===== src/rtl/cam_array.sv =====
// cam_array: parametrised content-addressable memory with per-entry valid bits.
//
// Entries are loaded by an init sequence, then queried and modified by key-based
// operations. Each accepted operation returns registered match results one
// cycle later. These results always describe the match before the operation's
// own writes are applied.
//
// Ports
//   clk          rising-edge clock
//   rst_n        asynchronous active-low reset
//   init         start/restart the init sequence (wins over op_valid)
//   busy         high while the init sequence runs
//   op_valid     operation request
//   op_ready     (state == IDLE) && !init
//   op_code      00 LOOKUP, 01 REPLACE, 10 WRITE, 11 INVALIDATE
//   key          match key (all ops)
//   new_data     write data (REPLACE, WRITE)
//   wr_addr      target entry (WRITE only)
//   res_valid    one-cycle pulse, result fields valid
//   hit          at least one valid entry matched
//   min_addr     lowest matching index (0 when no match)
//   max_addr     highest matching index (0 when no match)
//   match_count  number of matching valid entries
//
// state  | meaning
// -------+------------------------------------------------------------
// IDLE   | accepting operations (op_ready when init is low)
// INIT   | loading entry cnt with INIT_BASE+cnt each cycle, DEPTH cycles
module cam_array #(
    parameter  int WIDTH     = 4,
    parameter  int DEPTH     = 8,
    parameter  int INIT_BASE = 8,
    localparam int AW        = $clog2(DEPTH),
    localparam int CW        = $clog2(DEPTH + 1)
) (
    input  logic             clk,
    input  logic             rst_n,
    input  logic             init,
    output logic             busy,
    input  logic             op_valid,
    output logic             op_ready,
    input  logic [1:0]       op_code,
    input  logic [WIDTH-1:0] key,
    input  logic [WIDTH-1:0] new_data,
    input  logic [AW-1:0]    wr_addr,
    output logic             res_valid,
    output logic             hit,
    output logic [AW-1:0]    min_addr,
    output logic [AW-1:0]    max_addr,
    output logic [CW-1:0]    match_count
);

    localparam logic [0:0] ST_IDLE = 1'b0;
    localparam logic [0:0] ST_INIT = 1'b1;

    localparam logic [1:0] OP_LOOKUP     = 2'b00;
    localparam logic [1:0] OP_REPLACE    = 2'b01;
    localparam logic [1:0] OP_WRITE      = 2'b10;
    localparam logic [1:0] OP_INVALIDATE = 2'b11;

    localparam logic [AW-1:0] CNT_LAST = AW'(DEPTH - 1);
    localparam logic [AW:0]   DEPTH_W  = (AW + 1)'(DEPTH);

    logic [0:0]       state;
    logic [AW-1:0]    cnt;
    logic [WIDTH-1:0] data_q [DEPTH];
    logic [DEPTH-1:0] vld_q;

    logic [DEPTH-1:0] match;
    logic             match_any;
    logic [AW-1:0]    match_min;
    logic [AW-1:0]    match_max;
    logic [CW-1:0]    match_cnt;
    logic             accept;
    logic             init_wr;
    logic             wr_in_range;
    logic [WIDTH-1:0] init_val;

    assign busy     = (state == ST_INIT);
    assign op_ready = (state == ST_IDLE) && !init;
    assign accept   = op_valid && op_ready;

    // A restart request during INIT resets the counter instead of loading.
    assign init_wr  = (state == ST_INIT) && !init;
    assign init_val = WIDTH'(INIT_BASE + int'(cnt));

    // Only meaningful when DEPTH is not a power of two.
    assign wr_in_range = ({1'b0, wr_addr} < DEPTH_W);

    always_comb begin
        for (int i = 0; i < DEPTH; i++) begin
            match[i] = vld_q[i] && (data_q[i] == key);
        end
    end

    // Lowest match wins min (first hit); highest match wins max (last hit).
    always_comb begin
        match_any = 1'b0;
        match_min = '0;
        match_max = '0;
        match_cnt = '0;
        for (int i = 0; i < DEPTH; i++) begin
            if (match[i]) begin
                if (!match_any) begin
                    match_min = AW'(i);
                end
                match_any = 1'b1;
                match_max = AW'(i);
            end
            match_cnt = match_cnt + CW'(match[i]);
        end
    end

    always_ff @(posedge clk or negedge rst_n) begin
        if (!rst_n) begin
            state <= ST_IDLE;
            cnt   <= '0;
        end else begin
            case (state)
                ST_IDLE: begin
                    if (init) begin
                        state <= ST_INIT;
                        cnt   <= '0;
                    end
                end
                ST_INIT: begin
                    if (init) begin
                        cnt <= '0;
                    end else if (cnt == CNT_LAST) begin
                        state <= ST_IDLE;
                        cnt   <= '0;
                    end else begin
                        cnt <= cnt + 1'b1;
                    end
                end
                default: begin
                    state <= ST_IDLE;
                    cnt   <= '0;
                end
            endcase
        end
    end

    // Init loading and op writes are mutually exclusive: ops are only
    // accepted in IDLE.
    always_ff @(posedge clk or negedge rst_n) begin
        if (!rst_n) begin
            for (int i = 0; i < DEPTH; i++) begin
                data_q[i] <= '0;
            end
            vld_q <= '0;
        end else if (init_wr) begin
            data_q[cnt] <= init_val;
            vld_q[cnt]  <= 1'b1;
        end else if (accept) begin
            case (op_code)
                OP_REPLACE: begin
                    for (int i = 0; i < DEPTH; i++) begin
                        if (match[i]) begin
                            data_q[i] <= new_data;
                        end
                    end
                end
                OP_WRITE: begin
                    if (wr_in_range) begin
                        data_q[wr_addr] <= new_data;
                        vld_q[wr_addr]  <= 1'b1;
                    end
                end
                OP_INVALIDATE: begin
                    vld_q <= vld_q & ~match;
                end
                OP_LOOKUP: begin
                end
                default: begin
                end
            endcase
        end
    end

    // Result fields hold their last value between accepted ops.
    always_ff @(posedge clk or negedge rst_n) begin
        if (!rst_n) begin
            res_valid   <= 1'b0;
            hit         <= 1'b0;
            min_addr    <= '0;
            max_addr    <= '0;
            match_count <= '0;
        end else begin
            res_valid <= accept;
            if (accept) begin
                hit         <= match_any;
                min_addr    <= match_min;
                max_addr    <= match_max;
                match_count <= match_cnt;
            end
        end
    end

endmodule


===== config.mk =====
export PLATFORM = asap7
export DESIGN_NAME = cam_array
export DESIGN_NICKNAME = d
export VERILOG_FILES = /design/src/rtl/cam_array.sv
export SDC_FILE = /design/constraint.sdc
export NUM_CORES = 1
export LEC_CHECK = 0
export BUFFER_PORTS_ARGS = -buffer_cell BUFx2_ASAP7_75t_R
export CORE_MARGIN = 1.5
export CORE_UTILIZATION = 32
export CORNER = TC
export DETAILED_ROUTE_END_ITERATION = 10
export PLACE_DENSITY = 0.61
export RECOVER_POWER = 25
export SYNTH_ARGS = -nofsm -noshare
export SYNTH_HDL_FRONTEND = slang
export SYNTH_SLANG_ARGS = --single-unit

===== constraint.sdc =====
# times in ps, capacitances in fF
create_clock -name clk -period 600 [get_ports clk]
set_input_delay 30 -clock clk [delete_from_list [all_inputs] [get_ports clk]]
set_output_delay 30 -clock clk [all_outputs]
set_load 0.5 [all_outputs]

===== asap7_excerpts/config.mk =====
# Excerpt of asap7/config.mk
# The design's config.mk overrides what is set with ?=.
export DONT_USE_CELLS          = *x1p*_ASAP7* *xp*_ASAP7*
export DONT_USE_CELLS          += SDF* ICG*
export MIN_ROUTING_LAYER       ?= M2
export MIN_CLK_ROUTING_LAYER   ?= M4
export MAX_ROUTING_LAYER       ?= M7

===== asap7_excerpts/tech.lef =====
# Excerpt of asap7/lef/asap7_tech_1x_201209.lef
LAYER M1
  TYPE ROUTING ;
  DIRECTION VERTICAL ;
  PITCH 0.036 ;
  WIDTH 0.018 ;
END M1
LAYER M2
  TYPE ROUTING ;
  DIRECTION HORIZONTAL ;
  WIDTH 0.018 ;
  PITCH 0.045 0.036 ;
END M2
LAYER M3
  TYPE ROUTING ;
  DIRECTION VERTICAL ;
  PITCH 0.036 ;
  WIDTH 0.018 ;
END M3
LAYER M4
  TYPE ROUTING ;
  DIRECTION HORIZONTAL ;
  PITCH 0.048 ;
  WIDTH 0.024 ;
END M4
LAYER M5
  TYPE ROUTING ;
  DIRECTION VERTICAL ;
  PITCH 0.048 ;
  WIDTH 0.024 ;
END M5
LAYER M6
  TYPE ROUTING ;
  DIRECTION HORIZONTAL ;
  PITCH 0.064 ;
  WIDTH 0.032 ;
END M6
LAYER M7
  TYPE ROUTING ;
  DIRECTION VERTICAL ;
  PITCH 0.064 ;
  WIDTH 0.032 ;
  TYPE ROUTING ;
  DIRECTION VERTICAL ;
END M7
# Excerpt of asap7/lef/asap7sc7p5t_28_R_1x_220121a.lef
SITE asap7sc7p5t
  CLASS CORE ;
  SIZE 0.054 BY 0.270 ;
END asap7sc7p5t

===== asap7_excerpts/setRC.tcl =====
# Excerpt of asap7/setRC.tcl
# Resistance in kohm and capacitance in fF, per um of wire. Final timing uses extracted values instead.
set_layer_rc -layer M2 -resistance 4.62311E-02 -capacitance 1.84542E-01
set_layer_rc -layer M3 -resistance 3.63251E-02 -capacitance 1.53955E-01
set_layer_rc -layer M4 -resistance 2.03083E-02 -capacitance 1.89434E-01
set_layer_rc -layer M5 -resistance 1.93005E-02 -capacitance 1.71593E-01
set_layer_rc -layer M6 -resistance 1.18619E-02 -capacitance 1.76146E-01
set_layer_rc -layer M7 -resistance 1.25311E-02 -capacitance 1.47030E-01
set_wire_rc -signal -resistance 3.23151E-02 -capacitance 1.73323E-01
set_wire_rc -clock -resistance 5.13971E-02 -capacitance 1.44549E-01

===== asap7_excerpts/cells.lib =====
/* Excerpt of the cell library that the flow read, with its values unchanged. Cells: for some kinds
   of gate, the type with the most instances after synthesis (run 1). Some cells of the worst setup
   path after synthesis (run 1) are included. Some of that path's arcs have their delay table, in
   full. Where several tables fit an arc's edges, the slowest sets its delay; tables that set no
   delay on this path are left out. Further tables are examples, with their first few index points
   only. All files have the units and conditions of the first. Other cells, attributes and tables
   are omitted. */
/* asap7/lib/NLDM/asap7sc7p5t_AO_RVT_TT_nldm_211120.lib.gz */
library (asap7sc7p5t_AO_RVT_TT_nldm_211120) {
  delay_model : table_lookup;
  capacitive_load_unit (1,ff);
  leakage_power_unit : "1pW";
  time_unit : "1ps";
  voltage_unit : "1V";
  nom_temperature : 25;
  nom_voltage : 0.7;
  operating_conditions (PVT_0P7V_25C) {
    process : 1;
    temperature : 25;
    voltage : 0.7;
  }
  cell (AO21x1_ASAP7_75t_R) {
    area : 0.08748;
    leakage_power () {
      value : 121.333;
    }
    pin (Y) {
      direction : output;
      function : "(A1 * A2) + (B)";
    }
    pin (A1) {
      direction : input;
      capacitance : 0.556025;
    }
    pin (A2) {
      direction : input;
      capacitance : 0.57002;
    }
    pin (B) {
      direction : input;
      capacitance : 0.570737;
    }
  }
}
/* asap7/lib/NLDM/asap7sc7p5t_INVBUF_RVT_TT_nldm_220122.lib.gz */
library (asap7sc7p5t_INVBUF_RVT_TT_nldm_211120) {
  cell (INVx1_ASAP7_75t_R) {
    area : 0.04374;
    leakage_power () {
      value : 51.1588;
    }
    pin (Y) {
      direction : output;
      function : "!A";
    }
    pin (A) {
      direction : input;
      capacitance : 0.619928;
    }
  }
}
/* asap7/lib/NLDM/asap7sc7p5t_SEQ_RVT_TT_nldm_220123.lib */
library (asap7sc7p5t_SEQ_RVT_TT_nldm_220123) {
  power_lut_template (passive_power_template_7x1) {
    variable_1 : input_transition_time;
  }
  cell (DFFASRHQNx1_ASAP7_75t_R) {
    area : 0.37908;
    leakage_power () {
      value : 288.555;
    }
    pin (QN) {
      direction : output;
      function : "IQN";
    }
    pin (CLK) {
      direction : input;
      capacitance : 0.462899;
      internal_power () {
        when : "(!D * !RESETN * !SETN * !QN)";
        rise_power (passive_power_template_7x1) {
          index_1 ("5, 10, 20");
          values ( \
            "0.267014, 0.264108, 0.259228" \
          );
        }
      }
    }
    pin (D) {
      direction : input;
      capacitance : 0.561679;
    }
    pin (RESETN) {
      direction : input;
      capacitance : 0.73979;
    }
    pin (SETN) {
      direction : input;
      capacitance : 1.07945;
    }
    ff (IQN,IQNN) {
      clear : "!SETN";
      clocked_on : "CLK";
      next_state : "!D";
      preset : "!RESETN";
    }
  }
}
/* asap7/lib/NLDM/asap7sc7p5t_SIMPLE_RVT_TT_nldm_211120.lib.gz */
library (asap7sc7p5t_SIMPLE_RVT_TT_nldm_211120) {
  lu_table_template (delay_template_7x7_x1) {
    variable_1 : input_net_transition;
    variable_2 : total_output_net_capacitance;
  }
  cell (NAND2x1_ASAP7_75t_R) {
    area : 0.08748;
    leakage_power () {
      value : 91.2355;
    }
    pin (Y) {
      direction : output;
      function : "(!A) + (!B)";
    }
    pin (A) {
      direction : input;
      capacitance : 0.990183;
    }
    pin (B) {
      direction : input;
      capacitance : 0.990331;
    }
  }
  cell (OR3x1_ASAP7_75t_R) {
    area : 0.08748;
    pin (Y) {
      direction : output;
      function : "(A) + (B) + (C)";
      timing () {
        related_pin : "C";
        timing_sense : positive_unate;
        timing_type : combinational;
        cell_fall (delay_template_7x7_x1) {
          index_1 ("5, 10, 20, 40, 80, 160, 320");
          index_2 ("0.72, 1.44, 2.88, 5.76, 11.52, 23.04, 46.08");
          values ( \
            "27.9606, 31.5357, 37.4773, 47.77, 66.8839, 104.335, 178.991", \
            "29.074, 32.6708, 38.621, 48.8835, 68.0187, 105.477, 180.134", \
            "31.1625, 34.7543, 40.6799, 50.9759, 70.111, 107.56, 182.219", \
            "34.8504, 38.4776, 44.4442, 54.7112, 73.8859, 111.315, 185.969", \
            "40.131, 43.9123, 50.0861, 60.5315, 79.814, 117.305, 191.944", \
            "47.9471, 51.9898, 58.5046, 69.3361, 88.8213, 126.511, 201.259", \
            "60.1479, 64.6324, 71.6151, 82.9485, 102.859, 140.383, 215.225" \
          );
        }
      }
    }
    pin (A) {
      direction : input;
      capacitance : 0.591509;
    }
    pin (B) {
      direction : input;
      capacitance : 0.553062;
    }
    pin (C) {
      direction : input;
      capacitance : 0.553348;
    }
  }
  cell (XOR2x2_ASAP7_75t_R) {
    area : 0.16038;
    pin (Y) {
      direction : output;
      function : "(A * !B) + (!A * B)";
      timing () {
        related_pin : "A";
        timing_sense : negative_unate;
        timing_type : combinational;
        when : "B";
        cell_rise (delay_template_7x7_x1) {
          index_1 ("5, 10, 20, 40, 80, 160, 320");
          index_2 ("1.44, 2.88, 5.76, 11.52, 23.04, 46.08, 92.16");
          values ( \
            "32.1664, 35.9781, 42.4961, 54.3811, 77.389, 123.055, 214.219", \
            "33.7981, 37.603, 44.1245, 56.008, 79.0165, 124.686, 215.851", \
            "37.0541, 40.8184, 47.3287, 59.2474, 82.2672, 127.932, 219.091", \
            "42.2355, 46.0374, 52.5525, 64.4496, 87.4534, 133.127, 224.293", \
            "49.7168, 53.4988, 60.0022, 71.8853, 94.9062, 140.581, 231.742", \
            "60.4818, 64.2792, 70.7983, 82.6947, 105.759, 151.316, 242.581", \
            "75.8531, 79.6903, 86.2592, 98.2232, 121.258, 166.924, 257.978" \
          );
        }
      }
    }
    pin (A) {
      direction : input;
      capacitance : 0.920837;
    }
    pin (B) {
      direction : input;
      capacitance : 0.972031;
    }
  }
}

==> Cells and area after synthesis (run 1), for the excerpt's cell types <==
{ "synth_cells_by_type": {"columns": ["lib_cell", "n", "total_area_um2"], "rows": [
  ["DFFASRHQNx1", 56, 21.228],
  ["INVx1", 51, 2.231],
  ["NAND2x1", 35, 3.062],
  ["AO21x1", 30, 2.624],
  ["XOR2x2", 19, 3.047],
  ["OR3x1", 17, 1.487],
  ["types not in the excerpt (33)", 191, 21.462],
  ["total", 399, 55.142]
]} }

==> Cell delays on the worst setup path before layout (run 1) <==
No wires, ideal clock.
{ "synth_path_start": {"path_type": "register to register", "launch_clk_at_ps": 0.0} }
{ "synth_path_arcs": {"columns": ["lib_cell", "pins", "edges", "input_transition_ps", "fanout", "load_fF", "arc_delay_ps", "out_arrival_ps"], "rows": [
  ["DFFASRHQNx1", "CLK to QN", "rise to fall", 0.0, 2, 1.92, 59.4, 59.4],
  ["XOR2x2", "A to Y", "fall to rise", 31.2, 2, 0.97, 38.7, 98.2],
  ["AND5x1", "E to Y", "rise to rise", 10.9, 4, 2.73, 49.4, 147.6],
  ["INVx1", "A to Y", "rise to fall", 33.6, 3, 2.57, 21.3, 168.8],
  ["FAx1", "CI to CON", "fall to rise", 24.4, 2, 2.62, 39.8, 208.6],
  ["FAx1", "CON to SN", "rise to fall", 65.1, 1, 1.49, 28.2, 236.7],
  ["FAx1", "CI to CON", "fall to rise", 40.0, 2, 1.21, 33.6, 270.4],
  ["FAx1", "CON to SN", "rise to fall", 46.9, 1, 0.62, 18.5, 288.9],
  ["INVx1", "A to Y", "fall to rise", 31.6, 1, 1.49, 18.7, 307.6],
  ["FAx1", "CI to CON", "rise to fall", 21.5, 1, 0.62, 18.7, 326.3],
  ["INVx1", "A to Y", "fall to rise", 23.3, 1, 1.82, 17.8, 344.1],
  ["FAx1", "A to SN", "rise to fall", 21.7, 2, 1.80, 63.1, 407.2],
  ["OR3x1", "B to Y", "fall to fall", 48.4, 3, 2.08, 43.2, 450.4],
  ["OR3x1", "C to Y", "fall to fall", 22.1, 2, 1.53, 35.5, 485.9],
  ["NAND2x1", "B to Y", "fall to rise", 17.9, 1, 0.57, 12.0, 497.9],
  ["OA21x2", "B to Y", "rise to rise", 13.2, 1, 0.56, 21.4, 519.3]
]} }
{ "synth_path_end": {"arrival_ps": 519.3, "required_time_ps": 581.2, "setup_slack_ps": 61.9} }

==> results by stage, run 1 <==
Detailed routing:
- The routed via count is around 3800.
- After the first detailed-routing iteration, the DRC count stood at a little under 90.
- The number of detailed-route iterations in the first pass is 4.
- For this run, design rule violations remaining after detail routing come to 0.
- Dividing the detail-routed wire length by the instance count gives 2.13 um.
- The detail route stage leaves a number of antenna-violating nets equal to 0.
- After detailed routing, the total wire length is between 1000 and 1500 um.
- The post-detailed-route via-to-cell ratio is ~6.7.

CTS:
- After clock tree synthesis, the repair step resized 0 gates.
- In this run the post-CTS setup repair buffer count came out at 0.
- In this run the deepest clock path goes through 2 buffers.
- The H-tree depth is 2.
- The number of clock sinks is 56.
- The register clock-pin slew on the reported worst setup and hold paths is 33 ps.
- Clock latency on the worst-skew pair, taken at its later pin, is between 60 and 70 ps.
- The CTS tree is built.
- Counting the buffers created by CTS gives 5.
- In this run the clock root is driven by a BUFx4_ASAP7_75t_R.

Synthesis:
- The per-instance average area after synthesis is 0.138 sq um.
- For this run, the number of Yosys warnings is 1.
- The share of synthesized cell area in full adder, half adder and majority cells is 0.0148.
- The mapped netlist covers between 50 and 60 sq um.
- The share of synthesized cell area in and, or, nand and nor gates is 0.222.
- After synthesis, the largest family of logic cells by area is simple AND/OR/NAND/NOR gates.
- The count of distinct cell types in the synthesized netlist is 39.
- The post-synthesis compound-gate area fraction is 0.190.
- The fraction of post-synthesis cell area in the top cell type by area is 0.385.
- By area the synthesized netlist is led by DFFASRHQNx1_ASAP7_75t_R 38%, NAND2x1_ASAP7_75t_R 5.6%, XOR2x2_ASAP7_75t_R 5.5%.
- By instance count, the leading cell after synthesis is DFFASRHQNx1_ASAP7_75t_R.
- The leading register cell type out of synthesis is DFFASRHQNx1_ASAP7_75t_R.
- Counting flops and latches in the post-synthesis netlist gives 56.
- Of the synthesized area, sequential elements account for 0.385.
- Sorting the synthesized cells by how often they occur yields 56 x DFFASRHQNx1_ASAP7_75t_R, 51 x INVx1_ASAP7_75t_R, 35 x NAND2x1_ASAP7_75t_R.
- Of the total synthesized cell area, the portion taken by XOR and XNOR cells is 0.105.
- The post-synthesis cell type with the largest combined area is DFFASRHQNx1_ASAP7_75t_R.
- Synthesis handed over a netlist of around 400 instances.
- In the synthesized netlist the async set-or-reset flop fraction comes to 1.00.

Timing:
- The final sum of negative setup slack is 0 ps.
- The final-report setup violation count is 0.
- Setup repair after global routing left no endpoint under its margin.
- The final hold violation count came to 0.
- The final count of pins violating max slew came to 0.
- The tightest hold path in the finished design has a slack of between 7 and 8 ps.
- For the pin with the worst max-slew slack, the measured transition is around 260 ps.
- The worst pin sits at a relative slew slack of 0.192.
- Across the routed clock network, the largest skew measured is ~5.6 ps.
- The fraction of the cycle the final worst path needs is 0.954.
- The maximum operating frequency is between 1500 and 2000 MHz.
- The final period demand of the worst path is 572 ps.

Place:
- The number of I/O port buffers is 30.
- The congestion estimate from routability-driven global placement came to ~0.54.
- Detailed placement finished with a half-perimeter wire length of about 930 um.

Setup path:
- On the worst path, the slowest cell contributes a delay of 72 ps.
- The signal on the critical path passes through XOR2x2 -> AND5x1 -> INVx1 -> FAx1 -> FAx1 -> INVx1 -> FAx1 -> INVx1 -> FAx1 -> OR3x1 -> OR3x1 -> NAND2x1 -> OA21x2.
- The slowest stage of the critical path belongs to the cell FAx1_ASAP7_75t_R.
- The worst endpoint required time is 647 ps.
- Of all nets on the critical path, the largest fanout is 4.
- The critical path contains buffers and inverters numbering 3 combined.
- In this run the worst setup path begins at data_q[25]$_DFFE_PN0P_.
- The worst setup path is launched from a register.
- The kind of cell with the highest combined delay along the critical path is adder cells.
- The beginning of the worst register-to-register path is data_q[25]$_DFFE_PN0P_.
- The worst setup path is captured at a register.
- The critical path start-end classification is register to register.
- Counting stages on the worst path, the most repeated cell is FAx1_ASAP7_75t_R.
- The endpoint arrival time on the critical path is roughly 620 ps.

Status:
- The run finished with clean final reports.

Global routing:
- The global-route wire length before repair is ~1900 um.
- The global route total overflow is 0.
- The global router's overall resource usage is 0.0564.
- Entering global routing, the biggest net connects 57 pins.
- The via count of the first global-routing pass was approximately 3400.

Finish:
- The final layout net count is 494.
- Of the cells placed in the final design, the portion with a size suffix greater than 1 is 0.287.
- Once layout is complete, the utilization of the core stands at 0.364.
- The layout has 807 filler cells.
- 0 antenna diodes ended up in the layout.
- The synthesis-to-finish area growth is 11.7%.

Pwr:
- IR analysis of the VDD net gives a maximum drop of 1310 uV.
- In this run the static leakage power is 42.7 nW.
- The areal power density over the cells is 4780 nW/um^2.

Worst hold path:
- The tightest min-delay check is of the input port to register type.
- The startpoint of the lowest-slack hold path is new_data[1].

Die:
- The die is ~16 um tall.
- The region available for standard cell placement spans between 150 and 200 sq um.
- For this configuration, the core starts out at a cell density of 0.326.
- The count of pins on the block boundary is 31.
- The die outline area is roughly 260 sq um.
- The number of standard-cell rows in the floorplan is 48.
- The chip width is 16.1 um.

Job:
- Max-cap violations in this run came to 0.
==> placed cells by master, fill, tap and decap left out, types with 3 or more instances in the layout <==
master / instances
DFFASRHQNx1_ASAP7_75t_R: 56
TIEHIx1_ASAP7_75t_R: 56
INVx1_ASAP7_75t_R: 51
NAND2x1_ASAP7_75t_R: 35
BUFx2_ASAP7_75t_R: 32
AO21x1_ASAP7_75t_R: 30
OA21x2_ASAP7_75t_R: 24
AND2x2_ASAP7_75t_R: 19
XOR2x2_ASAP7_75t_R: 19
OR3x1_ASAP7_75t_R: 17
XNOR2x2_ASAP7_75t_R: 16
AND3x1_ASAP7_75t_R: 15
OR4x1_ASAP7_75t_R: 13
NOR2x1_ASAP7_75t_R: 12
AOI21x1_ASAP7_75t_R: 8
OAI21x1_ASAP7_75t_R: 8
OR5x1_ASAP7_75t_R: 6
OAI22x1_ASAP7_75t_R: 5
BUFx4_ASAP7_75t_R: 5
AO221x1_ASAP7_75t_R: 4
AO21x2_ASAP7_75t_R: 4
AND5x1_ASAP7_75t_R: 4
FAx1_ASAP7_75t_R: 4
AOI211x1_ASAP7_75t_R: 3
OR2x2_ASAP7_75t_R: 3
BUFx3_ASAP7_75t_R: 3
==> per-layer routing <==
metal / wire (um) / share of wire / vias up / GRT usage
M7: 0 / 0 / - / 0
M6: 0 / 0 / 0 / 0
M5: 38 / 0.031 / 0 / 0.0155
M4: 88 / 0.072 / 36 / 0.0124
M3: 637 / 0.52 / 201 / 0.120
M2: 449 / 0.37 / 2174 / 0.124
M1: - / - / 1425 / -
==> worst paths after layout <==
path / slack [ps] / depth (start not counted) / to
setup / recovery: 28 / 13 / match_count[3]$_DFFE_PN0P_
hold / removal: 7 / 4 / data_q[29]$_DFFE_PN0P_
setup reg to reg: 28 / 13 / match_count[3]$_DFFE_PN0P_
hold reg to reg: 55 / 1 / min_addr[2]$_DFFE_PN0P_
max in group asynchronous: 517 / 2 / data_q[19]$_DFFE_PN0P_
min in group asynchronous: 28 / 2 / res_valid$_DFF_PN0_
==> cell type report <==
type                       count  area, sq um  share of cell area
clock buffer                   6        0.685              0.0111
clock inverter                 2        0.175             0.00284
inverter                      53         2.36              0.0383
multi-input combinational    266         29.3               0.476
sequential                    56         21.2               0.345
tap                           96         2.80              0.0454
tie                           56         2.45              0.0398
timing repair buffer          35         2.60              0.0421
==> power breakdown <==
| part | internal, mW | switching [mW] |
|---|---|---|
| clock | 0.0226 | 0.0375 |
| combinational | 0.0575 | 0.0531 |
| sequential | 0.111 | 0.0128 |
==> worst min-delay path, delay by kind of cell <==
family                 cells  cell delay [ps]
buffers and inverters      2               32
and+or+nand+nor            1               18
AOI/OAI and AO/OA          1                8
==> timing repair <==
action / 4_1_cts / 5_1_grt
endpoints found under the hold margin: 1 / 0
hold buffers: 1 / 0
setup endpoints to repair: 0 / 1
==> metrics by stage <==
stage          cell area (sq um)  worst slack (ps)  total power [mW]  std cells
3_5_place_dp                60.7              26.5             0.237        561
5_1_grt                     61.6              2.79             0.305        570
4_1_cts                     61.6              25.9             0.295        570
3_3_place_gp                60.7              36.6             0.236        561
6_report                    61.6              27.9             0.295        570
2_1_floorplan               57.5              61.9             0.219        454
==> cells by family after synthesis <==
group,after synthesis
buffers and inverters,76
other,1
XOR/XNOR,36
flip-flops,56
AO/OA/AOI/OAI,95
adder cells (fa/ha/maj),4
AND/OR/NAND/NOR,131
==> flip-flops by register name (all words and copies together), names as in the netlist <==
register and cells:
res_valid 1, match_count 4, min_addr 3, data_q 32
max_addr 3, cnt 3, vld_q 8, hit 1
busy 1
Power figures use the tool's default switching activity.
==> run 2: changes to the inputs <==
Settings changed: CORE_UTILIZATION 32 to 45, PLACE_DENSITY 0.61 to 0.75.
==> run 2 against run 1 <==
Effect of this change: hold slack worse by 0.62 ps; clock power shrank 8.8%; worst setup slack improved by 2.2 ps; sequential power about the same; first-iteration DRC count is 22% lower; flip-flop and latch count unchanged; via count grew 1.5%; non-clock buffer count decreased by 1; register-to-register slack better by 2 ps.
==> results by stage, run 2 (synthesis results as in run 1) <==
Die:
- The starting utilization of the core area is 0.463 (+0.138).
- The count of pins on the block boundary is 31 (unchanged).
- The area of the core was 119 sq um (-30%).
- The chip width is 14.1 um (-13%).
- The die outline area is 198 sq um (-24%).
- The height of the die is 14.1 um (-13%).
- The number of standard-cell rows in the floorplan is 40 (-17%).

Global routing:
- The routing layer with the top usage in global route is M2.
- The pin count of the biggest net entering global routing came to 57 (unchanged).
- The global route total overflow came to 0 (unchanged).
- The fraction of M3 tracks used by global routing is 0.146 (+0.0264).
- The global router's overall resource usage was 0.0719 (+0.0154).
- The M2 track demand over resource came to 0.168 (+0.0440).
- The global-route M4 utilization came to 0.0158 (+0.00343).
- The via count of the first global-routing pass came to 3529 (+2.4%).
- The global-route wire length before repair was 1830 um (-2.9%).

Timing:
- The final period demand of the worst path was 570 ps (-2.15 ps).
- The final hold violation count is 0 (unchanged).
- The maximum operating frequency is 1750 MHz (+0.38%).
- The final count of pins violating max slew is 0 (unchanged).
- The final sum of negative setup slack came to 0 ps (unchanged).
- The post-route clock skew is 5.98 ps (+0.415 ps).
- Setup repair after global routing left no endpoint under its margin.
- The final-report setup violation count was 0 (unchanged).
- The transition at the pin with the smallest max-transition slack is 268 ps (+8.86 ps).
- The post-route worst hold slack came to 6.57 ps (-0.621 ps).
- The relative slew slack is 0.164 (-0.0277).
- The fraction of the cycle the final worst path needs is 0.950 (-0.00359).

CTS:
- The worst-case clock buffer depth is 2 (unchanged).
- The buffer count from post-CTS setup fixing is 0 (unchanged).
- The number of instances resized during post-cts repair is 0 (unchanged).
- The CTS buffer count is 5 (unchanged).
- The worst-skew pair later-pin latency was 63 ps (about the same).
- The number of clock sinks is 56 (unchanged).
- The register clock-pin slew on the reported worst setup and hold paths came to 32 ps (about the same).
- TritonCTS built the clock tree.
- The root buffer cell chosen for the clock tree is BUFx4_ASAP7_75t_R.
- The H-tree depth is 2 (unchanged).
- The total of hold buffers inserted after clock tree synthesis is 1 (unchanged).

Detailed routing:
- The detailed-route DRC error count is 0 (unchanged).
- The number of detailed-route iterations in the first pass is 4 (unchanged).
- The post-detailed-route via-to-cell ratio is 7.04 (+4.6%).
- The average wire per standard cell is 2.10 um (-1.2%).
- The routed via count was 3892 (+1.5%).
- The final wirelength was 1160 um (-4.1%).
- The number of routed nets with antenna violations is 0 (unchanged).
- The starting DRC count in detailed routing is 69 (-22%).

Worst hold path:
- The startpoint of the lowest-slack hold path is new_data[1].
- The path with the worst hold slack has its endpoint at data_q[29]$_DFFE_PN0P_.
- The path class of the tightest hold or removal check is input port to register.
- The count of cells along the worst hold path came to 4 (unchanged).

Setup path:
- The endpoint arrival time on the critical path is 616 ps (-3 ps).
- The critical path is of the register to register type.
- The launch point of the critical path is data_q[30]$_DFFE_PN0P_.
- The maximum fanout along the worst path is 5 (+1).
- The critical path endpoint category is a register.
- The worst register-to-register path ends at match_count[3]$_DFFE_PN0P_.
- The worst endpoint required time is 646 ps (about the same).
- The path depth of the worst reg2reg path is 12 (-1).
- The critical path launch point type is a register.
- The setup slack of the most critical reg-to-reg path is 30 ps (+2 ps).
- The startpoint identified for the worst register-to-register timing path is data_q[30]$_DFFE_PN0P_.

Finish:
- The number of diodes added for antenna fixing came to 0 (unchanged).
- The largest registers in the layout are data_q (32), vld_q (8), match_count (4).
- In the layout the commonest cells are 56 x DFFASRHQNx1_ASAP7_75t_R, 56 x TIEHIx1_ASAP7_75t_R, 51 x INVx1_ASAP7_75t_R.
- The flip-flop count of the largest register after layout is 32 (unchanged).
- The final layout net count is 493 (-0.20%).
- The largest register by flop count is data_q.
- Compared with the post-synthesis result, the final layout area differs by 10.5%.
- The layout cell share with drive strength beyond 1 is 0.285 (-0.00151).

Pwr:
- The worst-case vdd ir drop is 1740 uV (+33%).
- The leakage component of the power is 42.4 nW (-0.66%).
- The areal power density over the cells was 4750 nW/um^2 (-0.68%).
- The post-layout total power was 289 uW (-1.7%).

Place:
- The post-detailed-placement half-perimeter wirelength is 877 um (-6.1%).
- The routability congestion estimate came to 0.582 (+7.5%).
- The number of I/O port buffers is 30 (unchanged).

Status:
- The run finished with clean final reports.

Job:
- The reported max-cap violation count came to 0 (unchanged).
run 2: cell count changes in the layout (fill, tap and decap cells not counted), sizes merged:
cell  change
INV       -1
run 2: worst max-delay path by stage:
stage | to | slack (ps) | depth (start not counted)
after floorplan | match_count[3]$_DFFE_PN0P_ | 62 | 13
after global placement | match_count[3]$_DFFE_PN0P_ | 42 | 13
after detailed placement | match_count[3]$_DFFE_PN0P_ | 31 | 13
after CTS | match_count[3]$_DFFE_PN0P_ | 31 | 12
after global routing | match_count[3]$_DFFE_PN0P_ | 2 | 12
final | match_count[3]$_DFFE_PN0P_ | 30 | 12
run 2: area by class of cell:
type / count / area [sq um]
inverters: 53 / 2.36
well taps: 80 / 2.33
fillers: 667 / 58.0
multi-input cells: 266 / 29.3
repair buffers: 34 / 2.51
clock inverters: 1 / 0.102
clock buffers: 7 / 0.656
flip-flops and latches: 56 / 21.2
tie cells: 56 / 2.45
run 2: critical path, cell delays in order (launching register included):
cell	delay, ps
DFFASRHQNx1_ASAP7_75t_R	71
XNOR2x2_ASAP7_75t_R	42
OR5x1_ASAP7_75t_R	67
FAx1_ASAP7_75t_R	82
FAx1_ASAP7_75t_R	58
INVx1_ASAP7_75t_R	20
FAx1_ASAP7_75t_R	20
INVx1_ASAP7_75t_R	18
FAx1_ASAP7_75t_R	56
OR3x1_ASAP7_75t_R	44
OR3x1_ASAP7_75t_R	37
NAND2x1_ASAP7_75t_R	13
OA21x2_ASAP7_75t_R	26
run 2: metal layers:
layer | vias to the layer above | routed length, um | part of all wire
M1 | 1425 | - | -
M2 | 2160 | 412 | 0.35
M3 | 272 | 595 | 0.51
M4 | 35 | 118 | 0.10
M5 | 0 | 38 | 0.033
M6 | 0 | 0 | 0
M7 | - | 0 | 0
run 2: per-stage QoR:
step	utilization	area, sq um	cells	setup slack, ps
final	0.512	60.9	553	30.0
after global routing	0.512	60.9	553	2.04
after CTS	0.512	61.0	553	31.4
after detailed placement	0.505	60.1	544	31.4
after global placement	0.505	60.1	544	41.5
after floorplan	-	57.5	454	61.9
run 2: power by group:
group	total [mW]	switching [mW]	internal (mW)
clock network	0.0548	0.0352	0.0196
registers	0.124	0.0129	0.111
logic	0.111	0.0533	0.0575
total	0.289	0.101	0.188
==> run 3: changes to the inputs <==
Settings changed: BUFFER_PORTS_ARGS -buffer_cell BUFx2_ASAP7_75t_R to default, DONT_BUFFER_PORTS from default to 1, PLACE_DENSITY 0.75 to 0.73.
==> run 3 against run 2 <==
Effect of this change: register-to-register slack got worse by 3 ps; wire length up 0.95%; global-route usage up 0.17 points; sequential power barely moved; critical path depth grew 1; via count decreased by 1.4%; critical endpoint unchanged.
==> results by stage, run 3 (synthesis results as in run 1) <==
Place:
- The number of I/O port buffers is 0 (-100%).
- The post-detailed-placement half-perimeter wirelength came to 857 um (-2.3%).
- The routability congestion estimate is 0.618 (+6.1%).

Global routing:
- The global route total overflow was 0 (unchanged).
- The via count of the first global-routing pass came to 3496 (-0.94%).
- The global-route wire length before repair is 1850 um (+1.5%).
- The pin count of the biggest net entering global routing came to 57 (unchanged).
- The global router's overall resource usage is 0.0736 (+0.00175).

Timing:
- The fraction of the cycle the final worst path needs is 0.956 (+0.00574).
- The relative slew slack was 0.198 (+0.0344).
- The final hold violation count is 0 (unchanged).
- The maximum operating frequency is 1740 MHz (-0.60%).
- The final period demand of the worst path came to 573 ps (+3.45 ps).
- Setup repair after global routing left no endpoint under its margin.
- The final-report setup violation count came to 0 (unchanged).
- The post-route clock skew is 4.28 ps (-1.69 ps).
- The final count of pins violating max slew came to 0 (unchanged).
- The transition at the pin with the smallest max-transition slack was 257 ps (-11.0 ps).
- The final sum of negative setup slack came to 0 ps (unchanged).

CTS:
- The number of clock sinks is 56 (unchanged).
- The worst-case clock buffer depth is 2 (unchanged).
- The CTS buffer count is 5 (unchanged).
- The H-tree depth was 2 (unchanged).
- The root buffer cell chosen for the clock tree is BUFx4_ASAP7_75t_R.
- The worst-skew pair later-pin latency is 61 ps (-2 ps).
- The register clock-pin slew on the reported worst setup and hold paths is 31 ps (-2 ps).
- TritonCTS built the clock tree.

Finish:
- The final layout net count was 477 (-3.2%).
- The layout cell share with drive strength beyond 1 came to 0.260 (-0.0250).
- The number of diodes added for antenna fixing came to 0 (unchanged).
- The flip-flop count of the largest register after layout came to 32 (unchanged).
- The fraction of the core area covered by cells at the end of the flow came to 0.504 (-0.00833).
- In the final layout, the registers with the most flip-flops are data_q (32), vld_q (8), match_count (4).
- The library cells used most frequently in the layout, excluding fill and tap cells, are 56 x DFFASRHQNx1_ASAP7_75t_R, 56 x TIEHIx1_ASAP7_75t_R, 51 x INVx1_ASAP7_75t_R.
- The area used by multi-input combinational logic came to 29.3 sq um (unchanged).
- From synthesis to final layout, the design area changed by 8.72%.
- The largest register by flop count is data_q.
- The count of filler cells inserted in the layout came to 601 (-9.9%).
- The sequential cell area in the final layout is 21.2 sq um (unchanged).

Detailed routing:
- The post-detailed-route via-to-cell ratio is 7.14 (+1.5%).
- The sum of M3 wire segment lengths after detailed routing was 557 um (-6.4%).
- The number of detailed-route iterations in the first pass is 4 (unchanged).
- The starting DRC count in detailed routing is 110 (+59%).
- The final wirelength is 1180 um (+0.95%).
- The M2 layer wirelength in the final routing is 410 um (-0.49%).
- The M4 layer wire length in the routed design is 166 um (+41%).
- The average wire per standard cell is 2.19 um (+4.0%).
- The detailed-route DRC error count is 0 (unchanged).
- The number of routed nets with antenna violations came to 0 (unchanged).
- The routed via count was 3836 (-1.4%).

Die:
- The die outline area came to 198 sq um (unchanged).
- The chip width is 14.1 um (unchanged).
- The number of standard-cell rows in the floorplan came to 40 (unchanged).
- The count of pins on the block boundary is 31 (unchanged).
- The starting utilization of the core area is 0.463 (unchanged).
- The area of the core came to 119 sq um (unchanged).
- The height of the die is 14.1 um (unchanged).

Pwr:
- The post-layout total power is 289 uW (-0.31%).
- The worst-case vdd ir drop is 2500 uV (+44%).
- The areal power density over the cells is 4810 nW/um^2 (+1.3%).
- The leakage component of the power is 41.2 nW (-2.9%).

Setup path:
- Walking the worst path, the cells encountered are XOR2x2 -> AND5x1 -> INVx1 -> FAx1 -> FAx1 -> INVx1 -> FAx1 -> INVx1 -> FAx1 -> OR3x1 -> OR3x1 -> NAND2x1 -> OA21x2.
- The maximum fanout along the worst path is 4 (-1).
- The critical path endpoint category is a register.
- The biggest cell delay along the critical path is 73 ps (-8 ps).
- The worst endpoint required time came to 643 ps (-2 ps).
- The endpoint arrival time on the critical path is 617 ps (about the same).
- The cell that appears most often on the critical path is FAx1_ASAP7_75t_R.
- The critical path launch point type is a register.
- The critical path start-end classification is register to register.
- The largest individual stage delay along the critical path comes from the cell FAx1_ASAP7_75t_R.

Status:
- The run finished with clean final reports.

Worst hold path:
- The classification of the worst-slack hold path is input port to register.

Job:
- The reported max-cap violation count is 0 (unchanged).
run 3: layout make-up:
type | count | share of cell area
Clock buffer | 7 | 0.0143
Clock inverter | 1 | 0.00122
Inverter | 53 | 0.0394
Multi-Input combinational cell | 266 | 0.489
Sequential cell | 56 | 0.354
Tap cell | 80 | 0.0389
Tie cell | 56 | 0.0409
Timing Repair Buffer | 18 | 0.0224
run 3: through the flow:
stage / hold WS (ps) / std cells / setup WS [ps] / cell area [sq um]
2_1_floorplan: 8.84 / 454 / 61.9 / 57.5
3_3_place_gp: 10.4 / 512 / 34.9 / 57.8
3_5_place_dp: 10.2 / 512 / 15.1 / 57.8
4_1_cts: 0.228 / 536 / 10.8 / 59.9
5_1_grt: 0.424 / 537 / 11.1 / 60.0
6_report: 1.29 / 537 / 26.6 / 60.0
run 3: worst paths after layout:
path / from / endpoint / slack, ps / depth (start not counted)
max reg2reg: data_q[26]$_DFFE_PN0P_ / match_count[3]$_DFFE_PN0P_ / 27 / 13
max in group asynchronous: rst_n / busy$_DFF_PN0_ / 531 / 1
min reg2reg: vld_q[2]$_DFFE_PN0P_ / vld_q[2]$_DFFE_PN0P_ / 56 / 1
min in group asynchronous: rst_n / data_q[2]$_DFFE_PN0P_ / 10 / 1
min: new_data[3] / data_q[23]$_DFFE_PN0P_ / 1 / 3
max: data_q[26]$_DFFE_PN0P_ / match_count[3]$_DFFE_PN0P_ / 27 / 13
run 3: per-layer routing:
layer,track usage,vias up,share of wire
M2,0.176,2094,0.35
M4,0.0208,31,0.14
M1,-,1391,-
M6,0,0,0
M5,0.0200,0,0.034
M3,0.143,320,0.47
M7,0,-,0
run 3: what timing repair did:
action	4_1_cts	5_1_grt
resized for setup	0	0
setup buffers	0	1
hold buffers	16	0
setup endpoints to repair	0	2
endpoints found under the hold margin	84	0
run 3: critical path: cells and delay by family, from the launching register on:
kind	cells	cell delay, ps
AO/OA/AOI/OAI	1	26
XOR/XNOR	1	40
adder cells (fa/ha/maj)	4	209
buffers and inverters	3	63
flip-flops	1	70
AND/OR/NAND/NOR	4	148
run 3: report_power, final:
group / internal [mW] / total [mW] / leakage [nW] / switching (mW)
logic: 0.0552 / 0.105 / 29.8 / 0.0495
clock network: 0.0270 / 0.0606 / 1.15 / 0.0336
registers: 0.111 / 0.123 / 10.2 / 0.0123
total: 0.193 / 0.289 / 41.2 / 0.0953
